<file path="src/rtl/mips_pkg.sv">
// Shared MIPS definitions: register-file geometry and the scoreboard's default latency width.
package mips_pkg;

   localparam int REG_ADDR_W = 5;
   localparam int NUM_REGS   = 32;
   localparam int DEF_LAT_W  = 2;

   typedef logic [REG_ADDR_W-1:0] reg_addr_t;

   localparam reg_addr_t REG_ZERO = 5'd0;

endpackage

</file>
<file path="src/rtl/sb_reg_counter.sv">
// Countdown for one register's pending write; busy while the count is nonzero.
module sb_reg_counter
   import mips_pkg::*;
#(
   parameter int LAT_W = DEF_LAT_W
) (
   input  logic             clk,
   input  logic             rst_n,
   input  logic             flush,
   input  logic             load,
   input  logic [LAT_W-1:0] load_val,
   output logic             busy
);

   logic [LAT_W-1:0] r_cnt;

   // Flush beats a new reservation, which beats the normal countdown.
   always_ff @(posedge clk or negedge rst_n) begin
      if (!rst_n) begin
         r_cnt <= {LAT_W{1'b0}};
      end else if (flush) begin
         r_cnt <= {LAT_W{1'b0}};
      end else if (load) begin
         r_cnt <= load_val;
      end else if (r_cnt != {LAT_W{1'b0}}) begin
         r_cnt <= r_cnt - {{(LAT_W-1){1'b0}}, 1'b1};
      end else begin
         r_cnt <= {LAT_W{1'b0}};
      end
   end

   assign busy = (r_cnt != {LAT_W{1'b0}});

endmodule

</file>
<file path="src/rtl/mips_scoreboard.sv">
// Register-hazard scoreboard for the issue stage: RAW/WAW stall on registers with pending results.
// Optional stall statistics counter enabled by defining SCOREBOARD_STATS_EN.
module mips_scoreboard
   import mips_pkg::*;
#(
   parameter int LAT_W   = DEF_LAT_W,
   parameter int STATS_W = 32
) (
   input  logic               clk,
   input  logic               rst_n,
   input  logic               flush,
   input  logic               issue_valid,
   input  logic [4:0]         issue_rs,
   input  logic [4:0]         issue_rt,
   input  logic               issue_uses_rt,
   input  logic               issue_wr_en,
   input  logic [4:0]         issue_wr_addr,
   input  logic [LAT_W-1:0]   issue_lat,
   output logic               stall,
   output logic [31:0]        busy_mask
`ifdef SCOREBOARD_STATS_EN
   ,
   output logic [STATS_W-1:0] stall_count
`endif
);

   logic [NUM_REGS-1:0] w_busy;
   logic [NUM_REGS-1:0] w_load;
   logic                w_stall;
   logic                w_accept;

   if (STATS_W < 1) begin : g_bad_stats_w
      $error("mips_scoreboard: STATS_W must be at least 1");
   end

   // r0 is hardwired, so it never holds a reservation and never stalls.
   assign w_busy[REG_ZERO] = 1'b0;
   assign w_load[REG_ZERO] = 1'b0;

   for (genvar i = 1; i < NUM_REGS; i++) begin : g_reg
      localparam reg_addr_t ADDR = reg_addr_t'(i);

      assign w_load[i] = w_accept & issue_wr_en & (issue_wr_addr == ADDR) &
                         (issue_lat != {LAT_W{1'b0}});

      sb_reg_counter #(
         .LAT_W    (LAT_W)
      ) u_cnt (
         .clk      (clk),
         .rst_n    (rst_n),
         .flush    (flush),
         .load     (w_load[i]),
         .load_val (issue_lat),
         .busy     (w_busy[i])
      );
   end

   // Hazard check: RAW on rs/rt, WAW on the destination.
   always_comb begin
      w_stall = 1'b0;
      if (issue_valid) begin
         w_stall = w_busy[issue_rs] |
                   (issue_uses_rt & w_busy[issue_rt]) |
                   (issue_wr_en & w_busy[issue_wr_addr]);
      end else begin
         w_stall = 1'b0;
      end
   end

   assign w_accept  = issue_valid & ~w_stall & ~flush;
   assign stall     = w_stall;
   assign busy_mask = w_busy;

`ifdef SCOREBOARD_STATS_EN
   logic [STATS_W-1:0] r_stall_count;

   // Saturating count of stalled, non-flushed cycles.
   always_ff @(posedge clk or negedge rst_n) begin
      if (!rst_n) begin
         r_stall_count <= {STATS_W{1'b0}};
      end else if (w_stall & ~flush & (r_stall_count != {STATS_W{1'b1}})) begin
         r_stall_count <= r_stall_count + {{(STATS_W-1){1'b0}}, 1'b1};
      end else begin
         r_stall_count <= r_stall_count;
      end
   end

   assign stall_count = r_stall_count;
`endif

endmodule

</file>
<file path="config.mk">
export PLATFORM = ihp-sg13g2
export DESIGN_NAME = mips_scoreboard
export DESIGN_NICKNAME = d
export VERILOG_FILES = /design/src/rtl/mips_pkg.sv /design/src/rtl/sb_reg_counter.sv /design/src/rtl/mips_scoreboard.sv
export SDC_FILE = /design/constraint.sdc
export NUM_CORES = 1
export LEC_CHECK = 0
export ABC_AREA = 1
export BUFFER_PORTS_ARGS = -buffer_cell sg13g2_buf_2
export CELL_PAD_IN_SITES_DETAIL_PLACEMENT = 1
export CELL_PAD_IN_SITES_GLOBAL_PLACEMENT = 1
export CORE_MARGIN = 18
export CORE_UTILIZATION = 41
export CTS_CLUSTER_SIZE = 5
export DETAILED_ROUTE_END_ITERATION = 12
export PLACE_DENSITY = 0.79
export SYNTH_ARGS = -nofsm -noshare
export SYNTH_HDL_FRONTEND = slang
export SYNTH_SLANG_ARGS = --single-unit
export TNS_END_PERCENT = 20
</file>
<file path="constraint.sdc">
create_clock -name clk -period 1.2 [get_ports clk]
set_input_delay 0.12 -clock clk [delete_from_list [all_inputs] [get_ports clk]]
set_output_delay 0.12 -clock clk [all_outputs]
set_load 0.01 [all_outputs]
</file>
======== Yosys cells after proc, flatten, opt, wreduce, memory -nomap -nowiden ========
Cells that the tools add are included.
storage, ports and cells
  flip-flop bits (word level) ............. 62
  latch bits .............................. 0
  memory bits (writable) .................. 0
  bits in read-only memories .............. 0
  input port bits ......................... 23
  output and inout port bits .............. 33
  logic and storage cells ................. 299
  memories ................................ 0
operators by class
  add/subtract/negate cells ............... 31
  multiply operators ...................... 0
  divide/modulo/power cells ............... 0
  magnitude comparators ................... 3
  eq/ne operators ......................... 31
  shift-type cells ........................ 0
  multiplexer cells ....................... 100
  bitwise gates (word level) .............. 71
  reductions and logical operators ........ 32
operators with widths
  operator               count
  $mux W2                93
  $eq A5 B5 Y1 const B   16
  $and A1 B1 Y1          67
  $reduce_bool A2 Y1     32
  $sub A2 B1 Y2 const B  31
  $eq A5 B4 Y1 const B   8
  $eq A5 B3 Y1 const B   4
  $lt A5 B6 Y1 const B   3
  $bmux W1 S5            3
  $eq A5 B2 Y1 const B   2
  $eq A5 B1 Y1 const B   1
  $mux W1                4
  $not A1 Y1             2
  $or A1 B1 Y1           2

======== Longest topological paths before layout ========
Gate-level depths: netlist of the first run.
  word-level depth ........................ 15
  gate-level depth with buffers ........... 17
  mapped depth without buffers ............ 14

======== Cells and area by module ========
A second synthesis of the first run with hierarchy kept.
second synthesis, totals
  cell total of the unflattened synthesis .. 765
  area total of the unflattened synthesis .. 9,436.6 µm²
modules (own cells, without submodules)
  module           times used  cells each  area each (µm²)  sequential area each (µm²)
  sb_reg_counter   31          15          221.4            98.0
  mips_scoreboard  1           300         2,574.5          0.0

======== Worst setup path before layout of the first run ========
Ideal clock, no wire load.
  path kind ............................... register to register
  from .................................... register g_reg[31].u_cnt.r_cnt[0]
  to ...................................... register g_reg[10].u_cnt.r_cnt[0]
  setup time .............................. 126 ps
  arrival ................................. 1,150 ps
  required time ........................... 1,074 ps
  setup slack ............................. -76 ps
  cell stages (with the launch flop) ...... 16
  path buffers ............................ 2
  period minus slack after synthesis ...... 1,276 ps
  cell sequence ........................... dfrbpq_1 > nor2_1 > inv_2 > nand2_2 > nand2_2 > nor2_1 > nor2_1 > nor2_1 > nand3_1 > nand3_1 > nand2_2 > nor3_2 > buf_8 > buf_16 > nand4_1 > a21oi_1
between the ends
  word-level cells in the longest chain between the ends .. 15
  elaborated cells on any way between the ends .. 20
  classes of those cells .................. mux (9); bitwise (10); reduce/logical (1)
ends and longest elaborated chain
  item                             line                   RTL
  start, declared                  sb_reg_counter.sv:15   logic [LAT_W-1:0] r_cnt;
  start signal, assigned           sb_reg_counter.sv:20   r_cnt <= {LAT_W{1'b0}};
  start signal, assigned           sb_reg_counter.sv:22   r_cnt <= {LAT_W{1'b0}};
  start signal, assigned           sb_reg_counter.sv:24   r_cnt <= load_val;
  $reduce_bool A2 Y1 (*)           sb_reg_counter.sv:32   assign busy = (r_cnt != {LAT_W{1'b0}});
  net g_reg[31].u_cnt.busy         sb_reg_counter.sv:12   output logic busy
  $bmux W1 S5                      mips_scoreboard.sv:63  (issue_uses_rt & w_busy[issue_rt]) |
  $mux W1 (not written as such)    mips_scoreboard.sv:63
  $and A1 B1 Y1                    mips_scoreboard.sv:63
  $or A1 B1 Y1                     mips_scoreboard.sv:62  w_stall = w_busy[issue_rs] |
  $or A1 B1 Y1 (*)                 mips_scoreboard.sv:63
  $mux W1 (*)                      mips_scoreboard.sv:61  if (issue_valid) begin
  $not A1 Y1 (*)                   mips_scoreboard.sv:70  assign w_accept = issue_valid & ~w_stall & ~flush;
  $and A1 B1 Y1 (*) (2 in series)  mips_scoreboard.sv:70
  $and A1 B1 Y1 (*) (3 in series)  mips_scoreboard.sv:43  assign w_load[i] = w_accept & issue_wr_en & (issue_wr_addr == ADDR) &
  $mux W2 (*)                      sb_reg_counter.sv:23   end else if (load) begin
  $mux W2 (*)                      sb_reg_counter.sv:21   end else if (flush) begin
  end signal, assigned             sb_reg_counter.sv:20
  end signal, assigned             sb_reg_counter.sv:22
  end signal, assigned             sb_reg_counter.sv:24
  end, declared                    sb_reg_counter.sv:15
Mark *: on every way through the listed nets, which the timed path passes. The rest lies on a longest branch. The select of a mux whose other input is x is not followed.

======== Final worst setup path of the first run ========
  from .................................... register g_reg[20].u_cnt.r_cnt[0]
  to ...................................... register g_reg[30].u_cnt.r_cnt[0]
between the ends
  word-level cells in the longest chain between the ends .. 15
  elaborated cells on any way between the ends .. 20
  classes of those cells .................. mux (9); bitwise (10); reduce/logical (1)
ends and longest elaborated chain
  item                             line
  start, declared                  sb_reg_counter.sv:15
  start signal, assigned           sb_reg_counter.sv:20
  start signal, assigned           sb_reg_counter.sv:22
  start signal, assigned           sb_reg_counter.sv:24
  $reduce_bool A2 Y1 (*)           sb_reg_counter.sv:32
  $bmux W1 S5                      mips_scoreboard.sv:63
  $mux W1 (not written as such)    mips_scoreboard.sv:63
  $and A1 B1 Y1                    mips_scoreboard.sv:63
  $or A1 B1 Y1                     mips_scoreboard.sv:62
  $or A1 B1 Y1 (*)                 mips_scoreboard.sv:63
  $mux W1 (*)                      mips_scoreboard.sv:61
  $not A1 Y1 (*)                   mips_scoreboard.sv:70
  $and A1 B1 Y1 (*) (2 in series)  mips_scoreboard.sv:70
  $and A1 B1 Y1 (*) (3 in series)  mips_scoreboard.sv:43
  $mux W2 (*)                      sb_reg_counter.sv:23
  $mux W2 (*)                      sb_reg_counter.sv:21
  end signal, assigned             sb_reg_counter.sv:20
  end signal, assigned             sb_reg_counter.sv:22
  end signal, assigned             sb_reg_counter.sv:24
  end, declared                    sb_reg_counter.sv:15
Mark *: on every way between the ends. The rest lies on a longest branch, timed or not. The select of a mux whose other input is x is not followed.

==> metrics.csv, run 1 <==
stage;metric;value;unit
synth;synthesized area per cell;12.9;sq um
drt;highest routed metal layer;Metal5;
placed_design;dpl hpwl;18800;microns
setup_path;CP Depth;17;
die;Tapcells;0;
clock_tree;Clock Latency Late Sink;300;ps
clock_tree;maximum buffer depth of the clock tree;2;
drt;antenna-violating nets left;0;
clock_tree;Clk pin slew, worst setup/hold paths;30;ps
placed_design;Placer Congestion;0.518;
synth;register area share after synthesis;37.5;%
clock_tree;CTS tree;done;
power;Cell Int Power;4940;uW
die;# IOs;56;
run_status;failing checks;max-fanout violations, negative setup slack;
timing;Slew @ Worst Pin;232;ps
drt;WL final;27400;microns
timing;final slew viol count;0;
synth;Synth Flop Type;dfrbpq_1;
timing;post-route clock period utilization;145;%
timing;fmax;574;MHz
timing;Final Critical Period;1740;ps
drt;via count;5705;
timing;Worst Skew;8.16;ps
power;Clk pwr share;46.5;%
timing;max-fanout violation count;1;
cells_and_area;Final #Nets;899;
synth;synth warn;1;
timing;Setup TNS;-28560;ps
power;Leakage;0.480;uW
power;Sw Ratio;18.0;%
synth;Mapped Nets;650;
setup_path;CP Buf/Inv Count;5;
setup_path;Worst Path Arrival;1900;ps
cells_and_area;# diodes;0;
setup_path;Critical Path Max Stage Delay;200;ps
timing;Setup WS post-layout;-541;ps
setup_path;CP startpoint kind;flop;
synth;Cell Area, Synth;0.00810;sq mm
die;Std-Cell Rows;36;
drt;DR iter-0 viols;522;
cells_and_area;max reg flops;62;
drt;Metal2 WL;13700;microns
power;power share of the combinational group;7.0;%
setup_path;CP top delay family;simple AND/OR/NAND/NOR gates;
cells_and_area;Reg with most FFs;g.u_cnt.r_cnt;
run_status;outcome;finished with violations;
setup_path;r2r worst-path depth;17;
drt;Metal3 wire length;10700;microns
setup_path;Setup CP Type;reg2reg;
cells_and_area;Area growth syn-to-layout;32.5;%
synth;ranking of synthesized cells by area;dfrbpq_1 (38%), nand2_1 (14%), a21oi_1 (8.5%), nand4_1 (8.3%), buf_1 (4.3%);
synth;Yosys cell types;24;
cells_and_area;biggest regs;g.u_cnt.r_cnt x62;
die;Initial Util;42.5;%
die;Die Width;177;microns
drt;DRC;0;
clock_tree;CTS buffer count;17;
setup_path;crit-path max FO;8;
clock_tree;Clock Tree Root;buf_8;
timing;RSZ-0062 raised after global routing;yes;
power;Psw;1080;uW
power;P per Cell Area;561;mW/mm^2
synth;Mapped Cells;627;
timing;Slew HR;90.8;%
setup_path;most used cell, CP;nand2_1;
synth;Synth top cells by count;nand2_1 (157), a21oi_1 (76), dfrbpq_1 (62), nand4_1 (62);
global_route;largest net degree at the start of global routing;17;
die;die area;0.0312;sq mm
clock_tree;Clock Sinks;62;
drt;DR WL/cell;31.3;microns
placed_design;IO Port Bufs;54;
clock_tree;H-tree depth;4;
synth;Yosys top cell area share;37.5;%
worst_hold_path;HP Class;in2async;
setup_path;critical-path cell list;inv_2 -> nand2_2 -> buf_4 -> nand2_1 -> nand2_1 -> nor2b_1 -> nand2_1 -> nand3_1 -> nand3_1 -> nand2_1 -> nand2_2 -> nor3_2 -> buf_2 -> buf_8 -> buf_8 -> nand4_1 -> a21oi_1;
setup_path;Slowest-stage cell, CP;dfrbpq_1;
timing;final hold violations;0;
flow_run;Max Cap Viol;0;
drt;drt first pass iters;5;
cells_and_area;layout cell share with drive strength beyond 1;22.1;%
power;Peak VDD IR;13.5;mV
synth;Yosys reg bits;62;
die;DIE HEIGHT;177;microns
global_route;initial antenna violation count;0;
power;Flop pwr share;46.5;%
clock_tree;# hold bufs at CTS;0;
cells_and_area;filler cell count;1429;
drt;Metal4 WL post-DR;2980;microns
die;Std-Cell Core Area;0.0191;sq mm
global_route;All-Layer GR Usage;11.3;%
synth;top-count cell post-synth;nand2_1;
drt;vias per cell;6.51;
timing;Setup violations, final;63;
cells_and_area;Non-Filler Instances;876;
setup_path;CP endpoint kind;flop;
setup_path;data required time of the worst path;1350;ps
global_route;first-pass GRT wire length;39100;microns
placed_design;placed cells;841;
global_route;number of global-route vias before repair;5269;
synth;cell type with the largest total area after synthesis;dfrbpq_1;
global_route;grt total ovfl;0;
==> layer usage <==
metal,up-vias,global-route usage (%)
Metal4,10,0.813
Metal2,2690,30.5
Metal1,2590,-
Metal3,415,15.6
Metal5,-,0
==> worst reg2reg max path: stages (launching register included) <==
cell	delay [ps]
dfrbpq_1	200
inv_2	50
nand2_2	50
buf_4	90
nand2_1	40
nand2_1	50
nor2b_1	90
nand2_1	90
nand3_1	60
nand3_1	80
nand2_1	60
nand2_2	60
nor3_2	120
buf_2	120
buf_8	90
buf_8	80
nand4_1	140
a21oi_1	130
==> power groups by stage <==
stage / logic [uW] / clock network [uW] / registers, uW
floorplan: 226 / 0 / 2820
global placement: 352 / 0 / 2820
detailed placement: 371 / 0 / 2820
CTS: 389 / 2810 / 2800
global route: 452 / 2920 / 2800
finish: 421 / 2800 / 2800
==> area by class of cell <==
cell class	count	area, sq um	area share (%)
Inverter	56	356	3.31
Tie cell	1	7.26	0.0676
Sequential cell	62	3050	28.4
Timing Repair Buffer	297	2600	24.3
Clock inverter	2	10.9	0.101
Multi-Input combinational cell	441	3950	36.8
Clock buffer	17	749	6.98
==> cell families after synthesis <==
| group | Yosys count | share of synthesized area, % |
|---|---|---|
| AOI/OAI and AO/OA | 79 | 8.89 |
| buffers and inverters | 123 | 14.8 |
| DFF | 62 | 37.5 |
| other | 1 | 0.0896 |
| and+or+nand+nor | 362 | 38.7 |
==> repair_timing <==
item,CTS,global route
setup buffers,9,9
pin swaps,14,19
endpoints found under the hold margin,0,0
endpoints found under the setup margin,63,63
resized for setup,39,23
==> cells in the final DEF (no fill, tap or decap) <==
master    Yosys  routed
nor2b_1      12      11
dfrbpq_2      0       7
buf_1        48     205
buf_8         6      11
a22oi_1       2       2
nor3_2        2       2
nor2b_2       1       2
buf_4         0       5
nor2_1       42      27
nor2_2       15      30
buf_16        7      19
nand4_1      62      62
inv_8         1       1
nand2b_2      5       5
o21ai_1       1       1
inv_2         5       9
nand2_2      14      24
a21oi_1      76      75
nand2_1     157     147
dfrbpq_1     62      55
nand2b_1     18      18
inv_1        48      44
inv_4         2       4
buf_2         6      74
tielo         1       1
nand3_1      34      34
a21oi_2       0       1
==> worst paths after layout <==
check	start	slack [ps]	end
setup reg to reg	g_reg[20].u_cnt.r_cnt[0]	-540	g_reg[30].u_cnt.r_cnt[0]
setup / recovery	g_reg[20].u_cnt.r_cnt[0]	-540	g_reg[30].u_cnt.r_cnt[0]
max in group asynchronous	rst_n	700	g_reg[6].u_cnt.r_cnt[1]
min in group clk	flush	150	g_reg[13].u_cnt.r_cnt[1]
hold reg to reg	g_reg[25].u_cnt.r_cnt[0]	370	g_reg[25].u_cnt.r_cnt[1]
hold / removal	rst_n	60	g_reg[15].u_cnt.r_cnt[0]
==> metrics by stage <==
step	hold WS, ps	power (uW)	cell area (sq um)	setup slack, ps	utilization [%]
after floorplan	217	3050	8100	-64.3	-
after global placement	341	3170	9520	-396	49.9
after detailed placement	348	3190	9520	-455	49.9
after CTS	46.0	6000	10500	-454	55.0
after global routing	63.1	6170	10700	-668	56.3
final	62.0	6020	10700	-541	56.3
No activity file was read; power rests on OpenSTA's default activity.
==> inputs of run 2 (changes only) <==
- GPL_TIMING_DRIVEN: unset -> 0
==> run 2 against run 1 <==
The flow still finishes with violations (max-fanout violations, negative setup slack). Combinational power increased by 6.9%. Via count is 14% lower. Hold slack better by 28 ps. Global-route usage down 0.51 points. Sequential share of layout area increased by 1.4 points. Routed wire length is 9.5% lower. Sequential power about the same. Flip-flop and latch count unchanged. Clock power is essentially flat. Largest cell class unchanged.
==> metrics.csv, run 2 (synthesized netlist as in run 1, its figures left out) <==
stage;metric;value;unit
die;DIE HEIGHT;177;microns
cells_and_area;biggest regs;g.u_cnt.r_cnt x62;
die;Die Width;177;microns
die;# IOs;56;
setup_path;crit-path max FO;8;
setup_path;Worst Path Arrival;1850;ps
power;Sw Ratio;17.7;%
cells_and_area;Area growth syn-to-layout;26.1;%
cells_and_area;# diodes;0;
power;P per Cell Area;590;mW/mm^2
power;Flop pwr share;46.5;%
drt;DRC;0;
die;Std-Cell Core Area;0.0191;sq mm
placed_design;Placer Congestion;0.488;
flow_run;Max Cap Viol;0;
setup_path;data required time of the worst path;1360;ps
run_status;failing checks;max-fanout violations, negative setup slack;
drt;Metal2 WL;12400;microns
drt;WL final;24800;microns
worst_hold_path;HP Class;in2reg;
timing;Setup WS post-layout;-486;ps
drt;DR iter-0 viols;413;
power;Psw;1070;uW
cells_and_area;most frequent cells in the layout;nand2_1 (143), buf_1 (94), a21oi_1 (74);
global_route;number of global-route vias before repair;4868;
drt;vias per cell;6.50;
timing;Slew HR;86.1;%
timing;Setup violations, final;63;
placed_design;IO Port Bufs;45;
global_route;initial antenna violation count;0;
clock_tree;Clock Sinks;62;
timing;Worst Skew;3.29;ps
timing;fmax;593;MHz
clock_tree;maximum buffer depth of the clock tree;2;
power;power share of the combinational group;7.5;%
drt;highest routed metal layer;Metal5;
setup_path;CP endpoint kind;flop;
setup_path;CP top delay family;simple AND/OR/NAND/NOR gates;
setup_path;Critical Path Max Stage Delay;190;ps
drt;Metal3 wire length;10600;microns
setup_path;CP startpoint kind;flop;
global_route;grt total ovfl;0;
setup_path;CP Buf/Inv Count;4;
global_route;largest net degree at the start of global routing;17;
clock_tree;Clock Latency Late Sink;290;ps
run_status;outcome;finished with violations;
cells_and_area;filler cell count;1371;
timing;post-route clock period utilization;140;%
drt;Metal4 WL post-DR;1840;microns
cells_and_area;commonest non-fill, non-tap cell in the layout;nand2_1;
power;Leakage;0.547;uW
clock_tree;CTS buffer count;17;
setup_path;Slowest-stage cell, CP;dfrbpq_2;
cells_and_area;max reg flops;62;
clock_tree;Clk pin slew, worst setup/hold paths;30;ps
drt;drt first pass iters;5;
placed_design;Place WS;-993;ps
global_route;All-Layer GR Usage;10.8;%
timing;max-fanout violation count;1;
drt;DR WL/cell;33.1;microns
clock_tree;H-tree depth;4;
power;Cell Int Power;4960;uW
cells_and_area;Reg with most FFs;g.u_cnt.r_cnt;
cells_and_area;final core utilization;53.5;%
drt;via count;4885;
cells_and_area;layout cell share with drive strength beyond 1;24.5;%
cells_and_area;Final #Nets;774;
die;die area;0.0312;sq mm
placed_design;dpl hpwl;18700;microns
die;Initial Util;42.5;%
clock_tree;Clock Tree Root;buf_8;
global_route;first-pass GRT wire length;36700;microns
timing;final hold violations;0;
setup_path;Setup CP Type;reg2reg;
setup_path;critical-path cell list;nand2b_2 -> nand2_1 -> nand3_1 -> nor2_1 -> nand3_1 -> nand3_1 -> nand2_2 -> nor3_2 -> buf_8 -> buf_16 -> buf_16 -> buf_1 -> nand4_1 -> a21oi_1;
power;Peak VDD IR;7.60;mV
timing;final slew viol count;0;
setup_path;most used cell, CP;nand3_1;
drt;antenna-violating nets left;0;
timing;RSZ-0062 raised after global routing;yes;
clock_tree;CTS tree;done;
power;Clk pwr share;46.1;%
die;Std-Cell Rows;36;
timing;worst hold slack;90.5;ps
timing;Slew @ Worst Pin;348;ps
die;Tapcells;0;
timing;Final Critical Period;1690;ps
run 2: through the flow:
step	setup TNS [ps]	power, uW	cells	area (sq um)
detailed placement	-55660	3220	713	8810
floorplan	-3860	3050	627	8100
global route	-34210	6180	751	10200
CTS	-26570	6000	743	9930
finish	-26700	6030	751	10200
global placement	-25030	3180	672	8510
run 2: repair_timing:
action,4_1_cts,5_1_grt
resized for setup,46,32
setup endpoints to repair,63,63
hold buffers,1,0
hold endpoints to repair,1,0
setup buffers,10,8
pin swaps,11,20
run 2: routing by layer:
metal   vias up  track usage, %
Metal5        -               0
Metal4        4           0.857
Metal3      214            15.9
Metal2     2328            27.8
Metal1     2339               -
run 2: power groups by stage:
stage | Clock (uW) | Combinational (uW) | Sequential [uW]
after CTS | 2780 | 423 | 2800
after global placement | 0 | 353 | 2820
after floorplan | 0 | 226 | 2820
after detailed placement | 0 | 398 | 2820
after global routing | 2900 | 483 | 2800
final | 2780 | 450 | 2800
run 2: path summary, 6_finish.rpt:
path,from,slack (ps),cells past startpoint,to
worst max-delay path,g_reg[17].u_cnt.r_cnt[1],-490,14,g_reg[1].u_cnt.r_cnt[1]
worst min-delay path,issue_lat[1],90,3,g_reg[9].u_cnt.r_cnt[1]
worst max register to register,g_reg[17].u_cnt.r_cnt[1],-490,14,g_reg[1].u_cnt.r_cnt[1]
worst min register to register,g_reg[24].u_cnt.r_cnt[0],310,2,g_reg[24].u_cnt.r_cnt[1]
max in group asynchronous,rst_n,350,5,g_reg[12].u_cnt.r_cnt[0]
min in group asynchronous,rst_n,340,3,g_reg[10].u_cnt.r_cnt[0]
run 2: area by class of cell:
class | instances | area (sq um) | share of cell area (%)
Clock inverter | 2 | 10.9 | 0.107
Buffer | 67 | 862 | 8.44
Inverter | 56 | 347 | 3.39
Timing Repair Buffer | 105 | 1200 | 11.8
Clock buffer | 17 | 749 | 7.34
Tie cell | 1 | 7.26 | 0.0711
Multi-Input combinational cell | 441 | 3990 | 39.0
Sequential cell | 62 | 3050 | 29.8
run 2: worst min-delay path, delay by kind of cell:
| kind | cells | cell delay (ps) |
|---|---|---|
| AO/OA/AOI/OAI | 1 | 50 |
| buffers and inverters | 1 | 110 |
| AND/OR/NAND/NOR | 1 | 70 |
==> inputs of run 3 (changes only) <==
- CORE_ASPECT_RATIO: unset -> 0.9
==> run 3 against run 2 <==
The run still ends with max-fanout violations, negative setup slack unresolved. Design area rose by 0.12%. Via count rose by 0.35%. Clock power barely moved. Clock skew rose by 13 ps. Highest routed layer unchanged.
==> metrics.csv, run 3 (synthesized netlist as in run 1, its figures left out) <==
stage;metric;value;unit
clock_tree;maximum buffer depth of the clock tree;2;
placed_design;placed cells;713;
power;Leakage;0.572;uW
timing;Slew HR;88.3;%
setup_path;CP endpoint kind;output port;
timing;max-fanout violation count;1;
cells_and_area;max reg flops;62;
timing;fmax;544;MHz
cells_and_area;filler cell count;1420;
drt;antenna-violating nets left;0;
die;# IOs;56;
global_route;grt total ovfl;0;
global_route;first-pass GRT wire length;35300;microns
die;die area;0.0312;sq mm
setup_path;Worst Path Arrival;1720;ps
cells_and_area;FF/Latch Area;0.00305;sq mm
drt;via count;4902;
setup_path;crit-path max FO;4;
worst_hold_path;HP Class;in2reg;
clock_tree;CTS tree;done;
timing;final hold violations;0;
placed_design;IO Port Bufs;45;
flow_run;Max Cap Viol;0;
die;DIE HEIGHT;169;microns
setup_path;CP startpoint;g_reg[12].u_cnt.r_cnt[0];
drt;drt first pass iters;5;
drt;Metal4 WL post-DR;1490;microns
cells_and_area;area of the multi-input gates;0.00395;sq mm
drt;Metal3 wire length;11000;microns
run_status;outcome;finished with violations;
drt;DR WL/cell;31.8;microns
cells_and_area;# diodes;0;
drt;WL final;24400;microns
clock_tree;Clock Latency Late Sink;300;ps
clock_tree;CTS buffer count;17;
drt;Metal2 WL;11900;microns
timing;Setup violations, final;64;
global_route;initial antenna violation count;0;
die;Std-Cell Rows;35;
die;Die Width;184;microns
global_route;largest net degree at the start of global routing;17;
power;Peak VDD IR;16.5;mV
timing;Slew @ Worst Pin;294;ps
setup_path;Setup CP Type;reg2out;
setup_path;CP startpoint kind;flop;
global_route;All-Layer GR Usage;10.2;%
drt;vias per cell;6.39;
cells_and_area;Non-Filler Instances;767;
cells_and_area;Final #Nets;790;
clock_tree;Clock Tree Root;buf_8;
die;Initial Util;41.4;%
cells_and_area;post-route cell area;0.0102;sq mm
cells_and_area;Reg with most FFs;g.u_cnt.r_cnt;
placed_design;Post-Place Cell Area;0.00881;sq mm
cells_and_area;layout cell share with drive strength beyond 1;22.9;%
drt;DR iter-0 viols;338;
timing;Final Critical Period;1840;ps
die;Std-Cell Core Area;0.0196;sq mm
timing;Worst Skew;16.6;ps
cells_and_area;Area growth syn-to-layout;26.3;%
placed_design;Placer Congestion;0.478;
cells_and_area;most frequent cells in the layout;nand2_1 (148), buf_1 (110), a21oi_1 (76);
power;P per Cell Area;588;mW/mm^2
timing;final slew viol count;0;
setup_path;data required time of the worst path;1080;ps
drt;DRC;0;
cells_and_area;commonest non-fill, non-tap cell in the layout;nand2_1;
clock_tree;Clock Sinks;62;
clock_tree;Clk pin slew, worst setup/hold paths;30;ps
timing;Setup WS post-layout;-639;ps
die;Tapcells;0;
placed_design;dpl hpwl;18400;microns
global_route;number of global-route vias before repair;4844;
setup_path;worst r2r src;g_reg[1].u_cnt.r_cnt[0];
timing;RSZ-0062 raised after global routing;yes;
worst_hold_path;hold wc startpoint;issue_lat[0];
timing;post-route clock period utilization;153;%
run_status;failing checks;max-fanout violations, negative setup slack;
clock_tree;H-tree depth;4;
cells_and_area;biggest regs;g.u_cnt.r_cnt x62;
-- run 3: final cells by class --
cell class	count	area share [%]
buffer	67	8.43
timing repair buffer	121	12.3
tie	1	0.0710
clock buffer	17	7.33
clock inverter	2	0.106
sequential	62	29.8
multi-input combinational	441	38.6
inverter	56	3.37
-- run 3: worst paths after layout --
path / endpoint / slack (ps) / cells past startpoint
max: busy_mask[12] / -640 / 17
min: g_reg[22].u_cnt.r_cnt[0] / 100 / 3
max reg2reg: g_reg[10].u_cnt.r_cnt[0] / -570 / 14
min reg2reg: g_reg[8].u_cnt.r_cnt[1] / 300 / 2
max in group asynchronous: g_reg[23].u_cnt.r_cnt[1] / 460 / 4
min in group asynchronous: g_reg[7].u_cnt.r_cnt[1] / 320 / 3
-- run 3: layer usage --
metal,GRT usage (%),part of all wire [%]
Metal2,25.2,49
Metal3,16.4,45
Metal4,0.188,6.1
Metal5,0,0.20
-- run 3: what timing repair did --
action                     in CTS  in global routing
setup endpoints to repair      63                 63
resized for setup              45                 20
setup buffers                  14                 20
hold endpoints to repair        1                  0
pin swaps                      18                 18
hold buffers                    1                  0
-- run 3: worst max-delay path, cell delays in order, from the launching register on --
cell      delay (ps)
dfrbpq_2         180
inv_2             40
nand2_2          110
buf_1            110
buf_1             70
buf_1             60
buf_1             60
buf_1             60
buf_1             70
buf_1             80
buf_1             70
buf_1             70
buf_1             70
buf_1             70
buf_1             70
buf_1             80
buf_1             70
buf_2             80
-- run 3: report_power, final --
group	total (uW)	switching, uW	internal, uW
logic	439	280	159
clock network	2780	781	2000
registers	2800	0.493	2800
total	6020	1060	4960
-- run 3: stage by stage --
stage | setup WS (ps) | hold slack (ps) | power, uW | TNS, ps | utilization [%]
5_1_grt | -725 | 74.7 | 6160 | -40520 | 52.3
3_5_place_dp | -1100 | 272 | 3220 | -61360 | 45.0
6_report | -639 | 96.7 | 6020 | -32380 | 52.3
2_1_floorplan | -64.3 | 217 | 3050 | -3860 | -
3_3_place_gp | -496 | 286 | 3180 | -27880 | 43.5
4_1_cts | -533 | 101 | 6010 | -29750 | 51.0
